File: src/rtl/inst_encoder_writer.sv
// Packs decoded RV32I fields into instruction words and writes them to
// consecutive instruction-memory addresses through a one-entry output stage.
module inst_encoder_writer #(
  parameter int unsigned ADDR_W = 8,
  parameter int unsigned RS     = 5,
  parameter int unsigned RD     = 5
) (
  input  logic              clk,
  input  logic              rst,
  input  logic              clear,
  input  logic              in_valid,
  output logic              in_ready,
  input  logic [4:0]        op_code,
  input  logic [3:0]        sub_op_code,
  input  logic [RS-1:0]     rs1,
  input  logic [RS-1:0]     rs2,
  input  logic [RD-1:0]     rd,
  input  logic [31:0]       imm,
  input  logic [4:0]        shift_size,
  output logic              mem_we,
  input  logic              mem_ready,
  output logic [ADDR_W-1:0] mem_addr,
  output logic [31:0]       mem_wdata,
  output logic [ADDR_W:0]   count,
  output logic              full,
  output logic              err
);

  localparam logic [4:0] OP_LOAD   = 5'b00000;
  localparam logic [4:0] OP_IMM    = 5'b00100;
  localparam logic [4:0] OP_AUIPC  = 5'b00101;
  localparam logic [4:0] OP_STORE  = 5'b01000;
  localparam logic [4:0] OP_REG    = 5'b01100;
  localparam logic [4:0] OP_LUI    = 5'b01101;
  localparam logic [4:0] OP_BRANCH = 5'b11000;
  localparam logic [4:0] OP_JALR   = 5'b11001;
  localparam logic [4:0] OP_JAL    = 5'b11011;

  localparam logic [ADDR_W:0] CAPACITY = {1'b1, {ADDR_W{1'b0}}};

  typedef enum logic [1:0] {EMPTY, LOADED, FULL} state_t;

  state_t              state_q, state_d;
  logic [ADDR_W-1:0]   addr_q, addr_d;
  logic [31:0]         wdata_q, wdata_d;
  logic [ADDR_W:0]     count_q, count_d;
  logic                err_q, err_d;

  logic [31:0]         enc_word;
  logic                op_ok;
  logic [2:0]          f3;
  logic [4:0]          rs1_f, rs2_f, rd_f;
  logic                accept, commit;

  assign rs1_f = 5'(rs1);
  assign rs2_f = 5'(rs2);
  assign rd_f  = 5'(rd);

  always_comb begin
    f3            = sub_op_code[2:0];
    op_ok         = 1'b1;
    enc_word      = '0;
    enc_word[1:0] = 2'b11;
    enc_word[6:2] = op_code;
    case (op_code)
      OP_LUI, OP_AUIPC: begin
        enc_word[31:12] = imm[31:12];
        enc_word[11:7]  = rd_f;
      end
      OP_IMM: begin
        enc_word[19:15] = rs1_f;
        enc_word[14:12] = f3;
        enc_word[11:7]  = rd_f;
        if (f3 == 3'b001 || f3 == 3'b101) begin
          enc_word[31:25] = {1'b0, sub_op_code[3], 5'b0};
          enc_word[24:20] = shift_size;
        end else begin
          enc_word[31:20] = imm[11:0];
        end
      end
      OP_LOAD, OP_JALR: begin
        enc_word[31:20] = imm[11:0];
        enc_word[19:15] = rs1_f;
        enc_word[14:12] = (op_code == OP_JALR) ? 3'b000 : f3;
        enc_word[11:7]  = rd_f;
      end
      OP_REG: begin
        enc_word[31:25] = {1'b0, sub_op_code[3], 5'b0};
        enc_word[24:20] = rs2_f;
        enc_word[19:15] = rs1_f;
        enc_word[14:12] = f3;
        enc_word[11:7]  = rd_f;
      end
      OP_STORE: begin
        enc_word[31:25] = imm[11:5];
        enc_word[24:20] = rs2_f;
        enc_word[19:15] = rs1_f;
        enc_word[14:12] = f3;
        enc_word[11:7]  = imm[4:0];
      end
      OP_BRANCH: begin
        enc_word[31]    = imm[12];
        enc_word[30:25] = imm[10:5];
        enc_word[24:20] = rs2_f;
        enc_word[19:15] = rs1_f;
        enc_word[14:12] = f3;
        enc_word[11:8]  = imm[4:1];
        enc_word[7]     = imm[11];
      end
      OP_JAL: begin
        enc_word[31]    = imm[20];
        enc_word[30:21] = imm[10:1];
        enc_word[20]    = imm[11];
        enc_word[19:12] = imm[19:12];
        enc_word[11:7]  = rd_f;
      end
      default: op_ok = 1'b0;
    endcase
  end

  always_ff @(posedge clk or posedge rst) begin
    if (rst) begin
      state_q <= EMPTY;
      addr_q  <= '0;
      wdata_q <= '0;
      count_q <= '0;
      err_q   <= 1'b0;
    end else begin
      state_q <= state_d;
      addr_q  <= addr_d;
      wdata_q <= wdata_d;
      count_q <= count_d;
      err_q   <= err_d;
    end
  end

  assign accept = in_valid && in_ready;
  assign commit = (state_q == LOADED) && mem_ready;

  // The held word's address is addr_q; a bundle accepted alongside a commit
  // lands at the incremented address, which is exactly addr_d.
  always_comb begin
    state_d = state_q;
    addr_d  = addr_q;
    wdata_d = wdata_q;
    count_d = count_q;
    err_d   = err_q;
    if (clear) begin
      state_d = EMPTY;
      addr_d  = '0;
      count_d = '0;
      err_d   = 1'b0;
    end else begin
      if (accept && !op_ok) err_d = 1'b1;
      if (commit) begin
        addr_d  = addr_q + 1'b1;
        count_d = count_q + 1'b1;
      end
      case (state_q)
        EMPTY: begin
          if (accept && op_ok) begin
            state_d = LOADED;
            wdata_d = enc_word;
          end
        end
        LOADED: begin
          if (commit) begin
            if (count_q + 1'b1 == CAPACITY) begin
              state_d = FULL;
            end else if (accept && op_ok) begin
              state_d = LOADED;
              wdata_d = enc_word;
            end else begin
              state_d = EMPTY;
            end
          end
        end
        default: state_d = FULL;
      endcase
    end
  end

  always_comb begin
    mem_we    = (state_q == LOADED);
    full      = (state_q == FULL);
    in_ready  = !rst && (state_q != FULL) && ((state_q == EMPTY) || mem_ready);
    mem_addr  = addr_q;
    mem_wdata = wdata_q;
    count     = count_q;
    err       = err_q;
  end

endmodule
File: config.mk
export PLATFORM = ihp-sg13g2
export DESIGN_NAME = inst_encoder_writer
export DESIGN_NICKNAME = d
export VERILOG_FILES = /design/src/rtl/inst_encoder_writer.sv
export SDC_FILE = /design/constraint.sdc
export NUM_CORES = 1
export LEC_CHECK = 0
export BUFFER_PORTS_ARGS = -buffer_cell sg13g2_buf_2
export CAP_MARGIN = 0
export CELL_PAD_IN_SITES_DETAIL_PLACEMENT = 1
export CELL_PAD_IN_SITES_GLOBAL_PLACEMENT = 1
export CORE_ASPECT_RATIO = 0.7
export CORE_MARGIN = 25
export CORE_UTILIZATION = 40
export CTS_BUF_LIST = sg13g2_buf_16
export CTS_CLUSTER_SIZE = 7
export DETAILED_ROUTE_END_ITERATION = 10
export GPL_TIMING_DRIVEN = 0
export PLACE_DENSITY_LB_ADDON = 0.1
export SYNTH_ARGS = -nofsm -noshare
export SYNTH_HDL_FRONTEND = slang
export SYNTH_SLANG_ARGS = --single-unit
File: constraint.sdc
create_clock -name clk -period 3.3 [get_ports clk]
set_input_delay 0.33 -clock clk [delete_from_list [all_inputs] [get_ports clk]]
set_output_delay 0.33 -clock clk [all_outputs]
set_load 0.005 [all_outputs]
==> summary.txt, run 1 <==
Status
  • Status: finished clean

Finish
  • ANT cells: 0
  • Reg area: approximately 0.0025 mm²
  • Number of nets in the layout: between 500 and 600
  • Fillers: between 800 and 900
  • Fraction of layout cells with a size suffix above 1: between 20% and 30%
  • Non-filler cells, final: about 450
  • Multi-input logic area: approximately 0.0022 mm²
  • Finished layout cell area: approximately 0.0067 mm²
  • P&R area growth vs syn: 32.2%

Routing
  • Antenna Nets Post-Route: 0
  • Routed length on Metal3: around 6900 µm
  • Final WL: approximately 14000 µm
  • DR DRC count: 0
  • WL Metal2: ~7000 µm
  • Iter 0 DRT Violations: ~90
  • Drt via density: roughly 5.6
  • WL per Instance: just over 30 µm
  • Via Count: 2542
  • Pre-antenna DRT Iters: 4
  • Metal4 WL: just under 70 µm

Setup path
  • WP data arrival: approximately 1.8 ns
  • Worst EP required: around 3.4 ns
  • Startpoint types: input port
  • Crit-path max FO: 8
  • Crit end category: register
  • Worst setup path class: in -> reg

Timing
  • Slew margin rel.: 87.0%
  • Final Critical Period: between 1.5 and 2 ns
  • Slew Limit Fails: 0
  • Tightest Pin Transition: roughly 0.32 ns
  • Final setup margin: 1.59 ns
  • Max Clock Freq: between 500 and 600 MHz
  • Final worst-path cycle share: between 50% and 60%
  • Setup TNS: 0 ns
  • Fin. Hold Viols: 0
  • Max-fanout violation count: 0
  • RSZ-0062 raised after global routing: false
  • Final setup vio count: 0
  • Clock skew: roughly 0.0035 ns

Placement
  • Pre-CTS WS: 1.41 ns
  • Port Buf Inserts: between 100 and 150
  • RePlAce Congestion: 0.573
  • Cells after DPL: between 400 and 500
  • Post-DP HPWL: between 10000 and 15000 µm
  • Placement Cell Area: approximately 0.0063 mm²

Synth
  • Main combinational cell family by area after synthesis: simple AND/OR/NAND/NOR gates
  • Sequential share of the synthesized area: 49.3%
  • Main synth FF type: dfrbpq_1
  • Area share of and/or/nand/nor cells after synthesis: between 20 and 25%
  • Syn nets: roughly 370
  • Mapped cell area: about 0.0051 mm²
  • Yosys reg bits: just over 50
  • Ys Warns: 1
  • XOR/XNOR Fraction of Synth Area: roughly 5%
  • Post-synthesis compound-gate area fraction: 7.22%
  • Distinct cells, synth: 30
  • Syn_area_per_cell: 16.8 µm²
  • Mux share of post-synthesis cell area: 11.1%
  • Cells after Synth: 302

Clock network
  • Hold_buf cts: 0
  • H-tree levels: 3
  • Root Driver: buf_16
  • Postcts setup bufs: 0
  • Sink Count: 51
  • Worst-Skew Late Latency: roughly 0.16 ns
  • Number of buffers created by CTS: 9
  • Post_cts resized: 0
  • CTS clk-pin slew, worst paths: ~0.020 ns
  • Worst-case clock buffer depth: 2
  • CTS tree: done

Die
  • Starting density of the core: 41.8%
  • Die area: between 0.02 and 0.03 mm²
  • IO Count: roughly 120
  • # Taps: 0
  • CORE AREA: 0.0121 mm²
  • Die height: 144 µm
  • Die X: ~180 µm
  • # rows: 24

Power
  • Pwr dens: 257 mW/mm²
  • Leak Pwr: around 340 nW
  • VDD IR max: between 4 and 5 mV

Global route
  • Number of global-route vias before repair: 2855
  • Gr ovfl total: 0
  • Global-route wire length before repair: between 20000 and 25000 µm
  • GR Util All Layers: under 10%
  • Pin count of the biggest net entering global routing: 9
  • Antenna violations before repair: 0

Run
  • Maxcap violations: 0

Min path
  • Hold WC Path Type: reg -> reg
[logic make-up (layout without fill, tap and decap cells)]
group | count (synthesis) | after routing
simple gates | 120 | 120
buf+inv | 45 | 195
xor+xnor | 17 | 17
mux | 31 | 31
flops | 51 | 51
compound gates | 38 | 38
[stage by stage]
step	hold slack (ns)	utilization, %	power [mW]
after floorplan	0.279	-	1.03
after global placement	0.280	50.4	1.13
after detailed placement	0.289	51.6	1.14
after CTS	0.295	55.2	1.73
after global routing	0.303	55.2	1.78
final	0.292	55.2	1.72
[registers in the layout, summed over array words and instances (netlist names)]
signal     cells
mem_wdata     31
count          9
mem_addr       8
state_q        2
err            1
[power breakdown]
part | switching [mW] | internal (mW)
clock network | 0.191 | 0.401
registers | 0.0205 | 0.923
logic | 0.0808 | 0.104
total | 0.292 | 1.43
[layer usage]
metal | share of wire (%) | GRT usage, % | up-vias
Metal5 | 0 | 0 | -
Metal4 | 0.48 | 0 | 0
Metal3 | 49 | 12.4 | 11
Metal2 | 50 | 16.1 | 1189
Metal1 | - | - | 1342
[cell usage in the layout, fill, tap and decap left out]
cell type / netlist / layout
buf_4: 1 / 1
buf_1: 8 / 28
a21o_1: 1 / 1
a21oi_1: 4 / 4
nor2_2: 1 / 1
buf_2: 3 / 119
xor2_1: 9 / 9
and3_1: 1 / 1
and4_1: 1 / 1
xnor2_1: 8 / 8
nand3_1: 13 / 13
nor3_1: 5 / 5
buf_8: 4 / 4
or4_1: 3 / 3
nor2_1: 30 / 30
mux2_1: 31 / 31
nor2b_1: 7 / 7
nand2b_1: 9 / 9
nand2_1: 30 / 30
or2_1: 5 / 5
nor4_2: 1 / 1
dfrbpq_1: 51 / 51
nand4_1: 6 / 6
and2_1: 2 / 2
nor4_1: 3 / 3
a22oi_1: 7 / 7
o21ai_1: 25 / 25
inv_1: 29 / 34
buf_16: 0 / 9
a221oi_1: 1 / 1
nand3b_1: 3 / 3
[synthesized netlist by cell type (5+ instances only)]
| cell | count | area [µm²] |
|---|---|---|
| a22oi_1 | 7 | 75.9 |
| buf_1 | 8 | 58.1 |
| dfrbpq_1 | 51 | 2500 |
| inv_1 | 29 | 158 |
| mux2_1 | 31 | 562 |
| nand2_1 | 30 | 218 |
| nand2b_1 | 9 | 81.6 |
| nand3_1 | 13 | 118 |
| nand4_1 | 6 | 65.3 |
| nor2_1 | 30 | 218 |
| nor2b_1 | 7 | 63.5 |
| nor3_1 | 5 | 45.4 |
| o21ai_1 | 25 | 227 |
| or2_1 | 5 | 45.4 |
| xnor2_1 | 8 | 116 |
| xor2_1 | 9 | 131 |
[critical path: stages]
cell and delay [ns]:
buf_8 0.05, buf_1 0.16, nand2b_1 0.18, and2_1 0.13, nor4_2 0.16, nand3_1 0.12, buf_4 0.13, buf_8 0.09
buf_1 0.21, mux2_1 0.19
[path summary, 6_finish.rpt]
check | startpoint | to | slack [ns] | cells after the start
max | op_code[3] | mem_wdata[25] | 1.59 | 10
min | mem_wdata[1] | mem_wdata[1] | 0.29 | 1
max reg2reg | count[0] | mem_wdata[25] | 1.70 | 7
min reg2reg | mem_wdata[1] | mem_wdata[1] | 0.29 | 1
max in group asynchronous | rst | count[6] | 1.97 | 6
min in group asynchronous | rst | mem_wdata[2] | 0.70 | 4
[layout make-up]
class | instances | share of cell area, %
repair buffers | 136 | 17.9
flip-flops and latches | 51 | 37.3
inverters | 29 | 2.35
multi-input cells | 206 | 33.1
clock inverters | 5 | 0.406
plain buffers | 16 | 2.90
clock buffers | 9 | 6.09
No activity file was read; power rests on OpenSTA's default activity.
==> run 2: changes to the inputs <==
Settings changed: CORE_UTILIZATION 40 to 39.
Clock period 3.3 ns to 1.6 ns, I/O delays scaled along.
==> run 2 against run 1 <==
Effect of this change: clock skew decreased by 0.00068 ns; global-route usage increased by 0.24 points; worst hold slack worse by 0.062 ns; count of clock-buffer cells in the layout unchanged; critical path type is now reg -> reg; largest cell class unchanged; highest routed layer unchanged.
==> summary.txt, run 2 (same netlist as run 1, synthesis figures left out) <==
Status
  • Status: finished clean

Timing
  • Clock skew: 0.00277 ns (-0.000682 ns)
  • Slew Limit Fails: 0 (unchanged)
  • Slew margin rel.: 84.8% (-2.2 points)
  • Final Critical Period: between 1.5 and 2 ns
  • Max Clock Freq: between 600 and 700 MHz
  • Hold Slack: 0.230 ns (-0.0624 ns)
  • Final worst-path cycle share: between 90% and 100%
  • Max-fanout violation count: 0 (unchanged)
  • Tightest Pin Transition: 0.380 ns (+0.0556 ns)
  • Final setup vio count: 0 (unchanged)
  • Fin. Hold Viols: 0 (unchanged)

Die
  • # rows: 24 (unchanged)
  • Die area: 0.0271 mm² (+1.8%)
  • Starting density of the core: 41.2% (-0.59 points)
  • # Taps: 0 (unchanged)
  • IO Count: 119 (unchanged)
  • CORE AREA: 0.0123 mm² (+1.4%)
  • Die X: 186 µm (+0.93%)
  • Die height: 145 µm (+0.84%)

Finish
  • Fillers: 840 (+1.6%)
  • Non-filler cells, final: 452 (unchanged)
  • Finished layout cell area: 0.00671 mm² (+0.11%)
  • Max FFs per register: 31 (unchanged)
  • Number of nets in the layout: 515 (unchanged)
  • Most common cell after layout, fill and taps aside: buf_2
  • ANT cells: 0 (unchanged)
  • Commonest cells after routing, fill and taps aside: buf_2, dfrbpq_1, inv_1, mux2_1
  • Fraction of layout cells with a size suffix above 1: 30.8% (+0.88 points)
  • P&R area growth vs syn: 32.3%

Clock network
  • Sink Count: 51 (unchanged)
  • Worst-Skew Late Latency: 0.17 ns (about the same)
  • Number of buffers created by CTS: 9 (unchanged)
  • Worst-case clock buffer depth: 2 (unchanged)
  • Hold_buf cts: 0 (unchanged)
  • CTS tree: done
  • CTS clk-pin slew, worst paths: 0.02 ns (about the same)
  • H-tree levels: 3 (unchanged)
  • Root Driver: buf_16

Placement
  • Cells after DPL: 437 (-0.23%)
  • RePlAce Congestion: 0.547 (-4.4%)
  • Port Buf Inserts: 116 (unchanged)
  • Post-DP HPWL: 12100 µm (+2.9%)
  • Placement Cell Area: 0.00626 mm² (-0.12%)

Setup path
  • Crit-path max FO: 8 (unchanged)
  • Worst EP required: 1.65 ns (-1.70 ns)
  • CP cell instances: nand4_1 > buf_2 > or4_1 > nand3_1 > buf_4 > buf_8 > buf_2 > mux2_1
  • Crit-path most repeated cell: buf_2
  • Reg2reg start: count[4]
  • WP data arrival: 1.56 ns (-0.19 ns)
  • Slowest stage delay, CP: 0.24 ns (+0.03 ns)
  • Crit end category: register
  • Setup crit start: count[4]
  • Startpoint types: register
  • CP max stage cell: dfrbpq_1
  • Worst setup path class: reg -> reg

Global route
  • GR Util All Layers: 7.29% (+0.24 points)
  • Global-route wire length before repair: 21400 µm (+4.0%)
  • Gr ovfl total: 0 (unchanged)
  • Number of global-route vias before repair: 2939 (+2.9%)
  • Antenna violations before repair: 0 (unchanged)
  • Pin count of the biggest net entering global routing: 9 (unchanged)

Routing
  • Routed length on Metal3: 7270 µm (+4.8%)
  • DR DRC count: 0 (unchanged)
  • WL Metal2: 7110 µm (+1.4%)
  • Metal4 WL: 75 µm (+10%)
  • Drt via density: 5.60 (-0.35%)
  • WL per Instance: 32.0 µm (+3.1%)
  • Via Count: 2533 (-0.35%)
  • Iter 0 DRT Violations: 123 (+38%)
  • Final WL: 14500 µm (+3.1%)
  • Pre-antenna DRT Iters: 4 (unchanged)
  • Antenna Nets Post-Route: 0 (unchanged)

Power
  • VDD IR max: 7.38 mV (+67%)
  • Leak Pwr: 352 nW (+4.2%)
  • Pwr dens: 530 mW/mm² (+110%)

Min path
  • Startpoint of the worst hold path: clear
  • Hold WC Path Type: in -> reg

Run
  • Maxcap violations: 0 (unchanged)
-- run 2: cell count changes in the layout (fill, tap and decap cells not counted) --
cell	delta
buf_1	-4
buf_2	+4
-- run 2: layer usage --
metal / GRT usage (%) / vias to the layer above / share of wire [%]
Metal1: - / 1345 / -
Metal2: 16.4 / 1167 / 49
Metal5: 0 / - / 0
Metal3: 13.0 / 21 / 50
Metal4: 0 / 0 / 0.52
-- run 2: path summary, 6_finish.rpt --
path | end | slack (ns) | cells past startpoint
max in group asynchronous | mem_wdata[29] | 0.60 | 5
worst max-delay path | mem_wdata[25] | 0.09 | 8
min in group asynchronous | mem_wdata[11] | 0.43 | 3
worst max register to register | mem_wdata[25] | 0.09 | 8
worst min-delay path | state_q[0] | 0.23 | 3
worst min register to register | mem_wdata[1] | 0.29 | 1
-- run 2: area by class of cell --
class                      instances  area, µm²  share of cell area (%)
sequential                        51       2500                    37.2
timing repair buffer             136       1200                    17.9
clock buffer                       9        408                    6.08
inverter                          29        158                    2.35
buffer                            16        194                    2.89
clock inverter                     5       27.2                   0.405
multi-input combinational        206       2220                    33.1
-- run 2: per-stage QoR --
stage	power (mW)	setup WS (ns)	setup TNS (ns)	util, %
2_1_floorplan	2.12	0.340	0	-
3_3_place_gp	2.33	-0.137	-6.13	49.7
3_5_place_dp	2.35	-0.0872	-1.38	50.8
4_1_cts	3.59	0.0191	0	54.4
5_1_grt	3.69	-0.0341	-0.299	54.5
6_report	3.56	0.0876	0	54.5
-- run 2: timing repair --
item                                    in CTS  in global routing
pin swaps                                    0                  1
resized for setup                            1                  2
endpoints found under the setup margin       7                 23
setup buffers                                0                  1
-- run 2: worst max-delay path: cells and delay by family, from the launching register on --
| kind | cells | cell delay, ns |
|---|---|---|
| mux | 1 | 0.20 |
| simple gates | 3 | 0.45 |
| buf+inv | 4 | 0.51 |
| flops | 1 | 0.24 |
-- run 2: report_power, final --
part	switching [mW]	internal (mW)
Combinational	0.172	0.214
Sequential	0.0428	1.90
Clock	0.400	0.827
==> run 3: changes to the inputs <==
Settings changed: REMOVE_ABC_BUFFERS from default to 1.
==> run 3 against run 2 <==
Effect of this change: wire length down 2.5%; clock skew hardly changed; largest cell class unchanged; core utilization down 1.1 points; combinational power is 4% lower; first-iteration DRC count down 20%; non-clock buffer count fell by 9; worst hold slack improved by 0.045 ns; critical endpoint is now mem_wdata[24]; sequential power barely moved; register-to-register slack better by 0.04 ns; count of clock-buffer cells in the layout did not move; cell area is 2.1% lower.
==> summary.txt, run 3 (same netlist as run 1, synthesis figures left out) <==
Die
  • IO Count: 119 (unchanged)
  • Starting density of the core: 41.2% (unchanged)
  • Die X: 186 µm (unchanged)
  • # Taps: 0 (unchanged)
  • Die height: 145 µm (unchanged)
  • # rows: 24 (unchanged)
  • Die area: 0.0271 mm² (unchanged)
  • CORE AREA: 0.0123 mm² (unchanged)

Global route
  • Antenna violations before repair: 0 (unchanged)
  • Gr ovfl total: 0 (unchanged)
  • Global-route wire length before repair: 21100 µm (-1.2%)
  • Pin count of the biggest net entering global routing: 9 (unchanged)
  • Number of global-route vias before repair: 2900 (-1.3%)
  • GR Util All Layers: 7.01% (-0.28 points)

Routing
  • WL per Instance: 31.8 µm (-0.52%)
  • Iter 0 DRT Violations: 99 (-20%)
  • Drt via density: 5.55 (-0.95%)
  • Antenna Nets Post-Route: 0 (unchanged)
  • Final WL: 14100 µm (-2.5%)
  • Pre-antenna DRT Iters: 4 (unchanged)
  • DR DRC count: 0 (unchanged)
  • Via Count: 2459 (-2.9%)

Setup path
  • Crit-path max FO: 8 (unchanged)
  • Reg2Reg Depth: 6 (-2)
  • Worst R2R Setup Slack: 0.12 ns (+0.04 ns)
  • Startpoint types: register
  • WP data arrival: 1.52 ns (-0.04 ns)
  • Slowest stage delay, CP: 0.25 ns (about the same)
  • Crit end category: register
  • Worst EP required: 1.64 ns (about the same)
  • Reg2reg start: count[4]
  • FF-to-FF End: mem_wdata[24]
  • Worst setup path class: reg -> reg
  • CP max stage cell: or4_1
  • CP cell instances: nand4_1 > or4_1 > nand3_1 > buf_1 > buf_2 > mux2_1

Finish
  • Final core utilization: 53.3% (-1.1 points)
  • P&R area growth vs syn: 29.6%
  • Fillers: 870 (+3.6%)
  • Finished layout cell area: 0.00657 mm² (-2.1%)
  • Max FFs per register: 31 (unchanged)
  • ANT cells: 0 (unchanged)
  • Fraction of layout cells with a size suffix above 1: 30.0% (-0.73 points)
  • Commonest cells after routing, fill and taps aside: buf_2, dfrbpq_1, inv_1, mux2_1
  • Number of nets in the layout: 506 (-1.7%)
  • Multi-input logic area: 0.00222 mm² (unchanged)
  • Most common cell after layout, fill and taps aside: buf_2
  • Non-filler cells, final: 443 (-2.0%)
  • Reg area: 0.00250 mm² (unchanged)

Timing
  • Final Critical Period: 1.48 ns (-0.0366 ns)
  • Fin. Hold Viols: 0 (unchanged)
  • Final worst-path cycle share: 92.2% (-2.3 points)
  • Max-fanout violation count: 0 (unchanged)
  • Hold Slack: 0.275 ns (+0.0448 ns)
  • Slew Limit Fails: 0 (unchanged)
  • RSZ-0062 raised after global routing: false
  • Slew margin rel.: 79.7% (-5.2 points)
  • Final setup vio count: 0 (unchanged)
  • Clock skew: 0.00275 ns (-0.0000279 ns)
  • Setup TNS: 0 ns (unchanged)
  • Tightest Pin Transition: 0.510 ns (+0.130 ns)
  • Max Clock Freq: 678 MHz (+2.5%)
  • Final setup margin: 0.124 ns (+0.0366 ns)

Power
  • Leak Pwr: 356 nW (+1.3%)
  • Psw: 0.600 mW (-2.5%)
  • Flop pwr share: 55.1% (+0.4 points)
  • Cell Int Power: 2.94 mW (-0.28%)
  • VDD IR max: 6.31 mV (-14%)
  • Pwr dens: 538 mW/mm² (+1.5%)
  • Clk pwr share: 34.4% (about the same)
  • Sw Share: 17.0% (-0.31 points)
  • Design Power: 3.54 mW (-0.66%)
  • Part of the power in combinational logic: 10.5% (-0.4 points)

Clock network
  • H-tree levels: 3 (unchanged)
  • CTS clk-pin slew, worst paths: 0.02 ns (about the same)
  • CTS tree: done
  • Worst-case clock buffer depth: 2 (unchanged)
  • Postcts setup bufs: 0 (unchanged)
  • Worst-Skew Late Latency: 0.16 ns (about the same)
  • Number of buffers created by CTS: 9 (unchanged)
  • Sink Count: 51 (unchanged)
  • Root Driver: buf_16

Min path
  • Hold depth: 4 (+1)
  • Startpoint of the worst hold path: sub_op_code[2]
  • Hold endpoint: mem_wdata[14]
  • Hold WC Path Type: in -> reg

Status
  • Status: finished clean

Placement
  • RePlAce Congestion: 0.532 (-2.8%)
  • Post-DP HPWL: 11800 µm (-2.4%)
  • Placement Cell Area: 0.00613 mm² (-2.1%)
  • Cells after DPL: 429 (-1.8%)
  • Port Buf Inserts: 118 (+1.7%)
  • Pre-CTS WS: -0.0670 ns (+0.0201 ns)

Run
  • Maxcap violations: 0 (unchanged)
-- run 3: cell types whose count changed in the layout (fill, tap and decap cells not counted) --
cell and change:
buf_8 -4, buf_4 -1, buf_2 -1, buf_1 -3
-- run 3: power groups by stage --
stage / Sequential, mW / Combinational (mW) / Clock (mW)
floorplan: 1.96 / 0.145 / 0
global placement: 1.96 / 0.369 / 0
detailed placement: 1.96 / 0.382 / 0
CTS: 1.95 / 0.383 / 1.23
global route: 1.96 / 0.416 / 1.28
finish: 1.95 / 0.372 / 1.22
-- run 3: what timing repair did --
action,4_1_cts,5_1_grt
hold buffers,0,0
setup endpoints to repair,0,23
resized for setup,0,4
-- run 3: final cells by class --
class                           count  share of cell area (%)
Sequential cell                    51                    38.0
Multi-Input combinational cell    206                    33.8
Timing Repair Buffer              143                    19.2
Clock buffer                        9                    6.21
Inverter                           29                    2.40
Clock inverter                      5                   0.414
-- run 3: how the worst max path moves through the flow --
stage          depth (start not counted)            end  slack (ns)       start
3_3_place_gp                           6   mem_wdata[9]       -1.16   mem_ready
4_1_cts                                6   mem_wdata[9]        0.06    count[4]
2_1_floorplan                          5  mem_wdata[10]       -0.45  state_q[0]
6_report                               6  mem_wdata[24]        0.12    count[4]
3_5_place_dp                           9   mem_wdata[9]       -0.07  op_code[2]
5_1_grt                                7   mem_wdata[9]        0.01  state_q[1]
-- run 3: metal layers --
layer   global-route usage (%)  up-vias  wire [µm]
Metal5                       0        -          0
Metal4                       0        0         27
Metal3                    12.2        4       6800
Metal2                    16.2     1129       7270
Metal1                       -     1326          -
-- run 3: critical path, delay by kind of cell (launching register included) --
family        cells  cell delay (ns)
mux               1             0.20
simple gates      3             0.54
buf+inv           2             0.38
flops             1             0.24
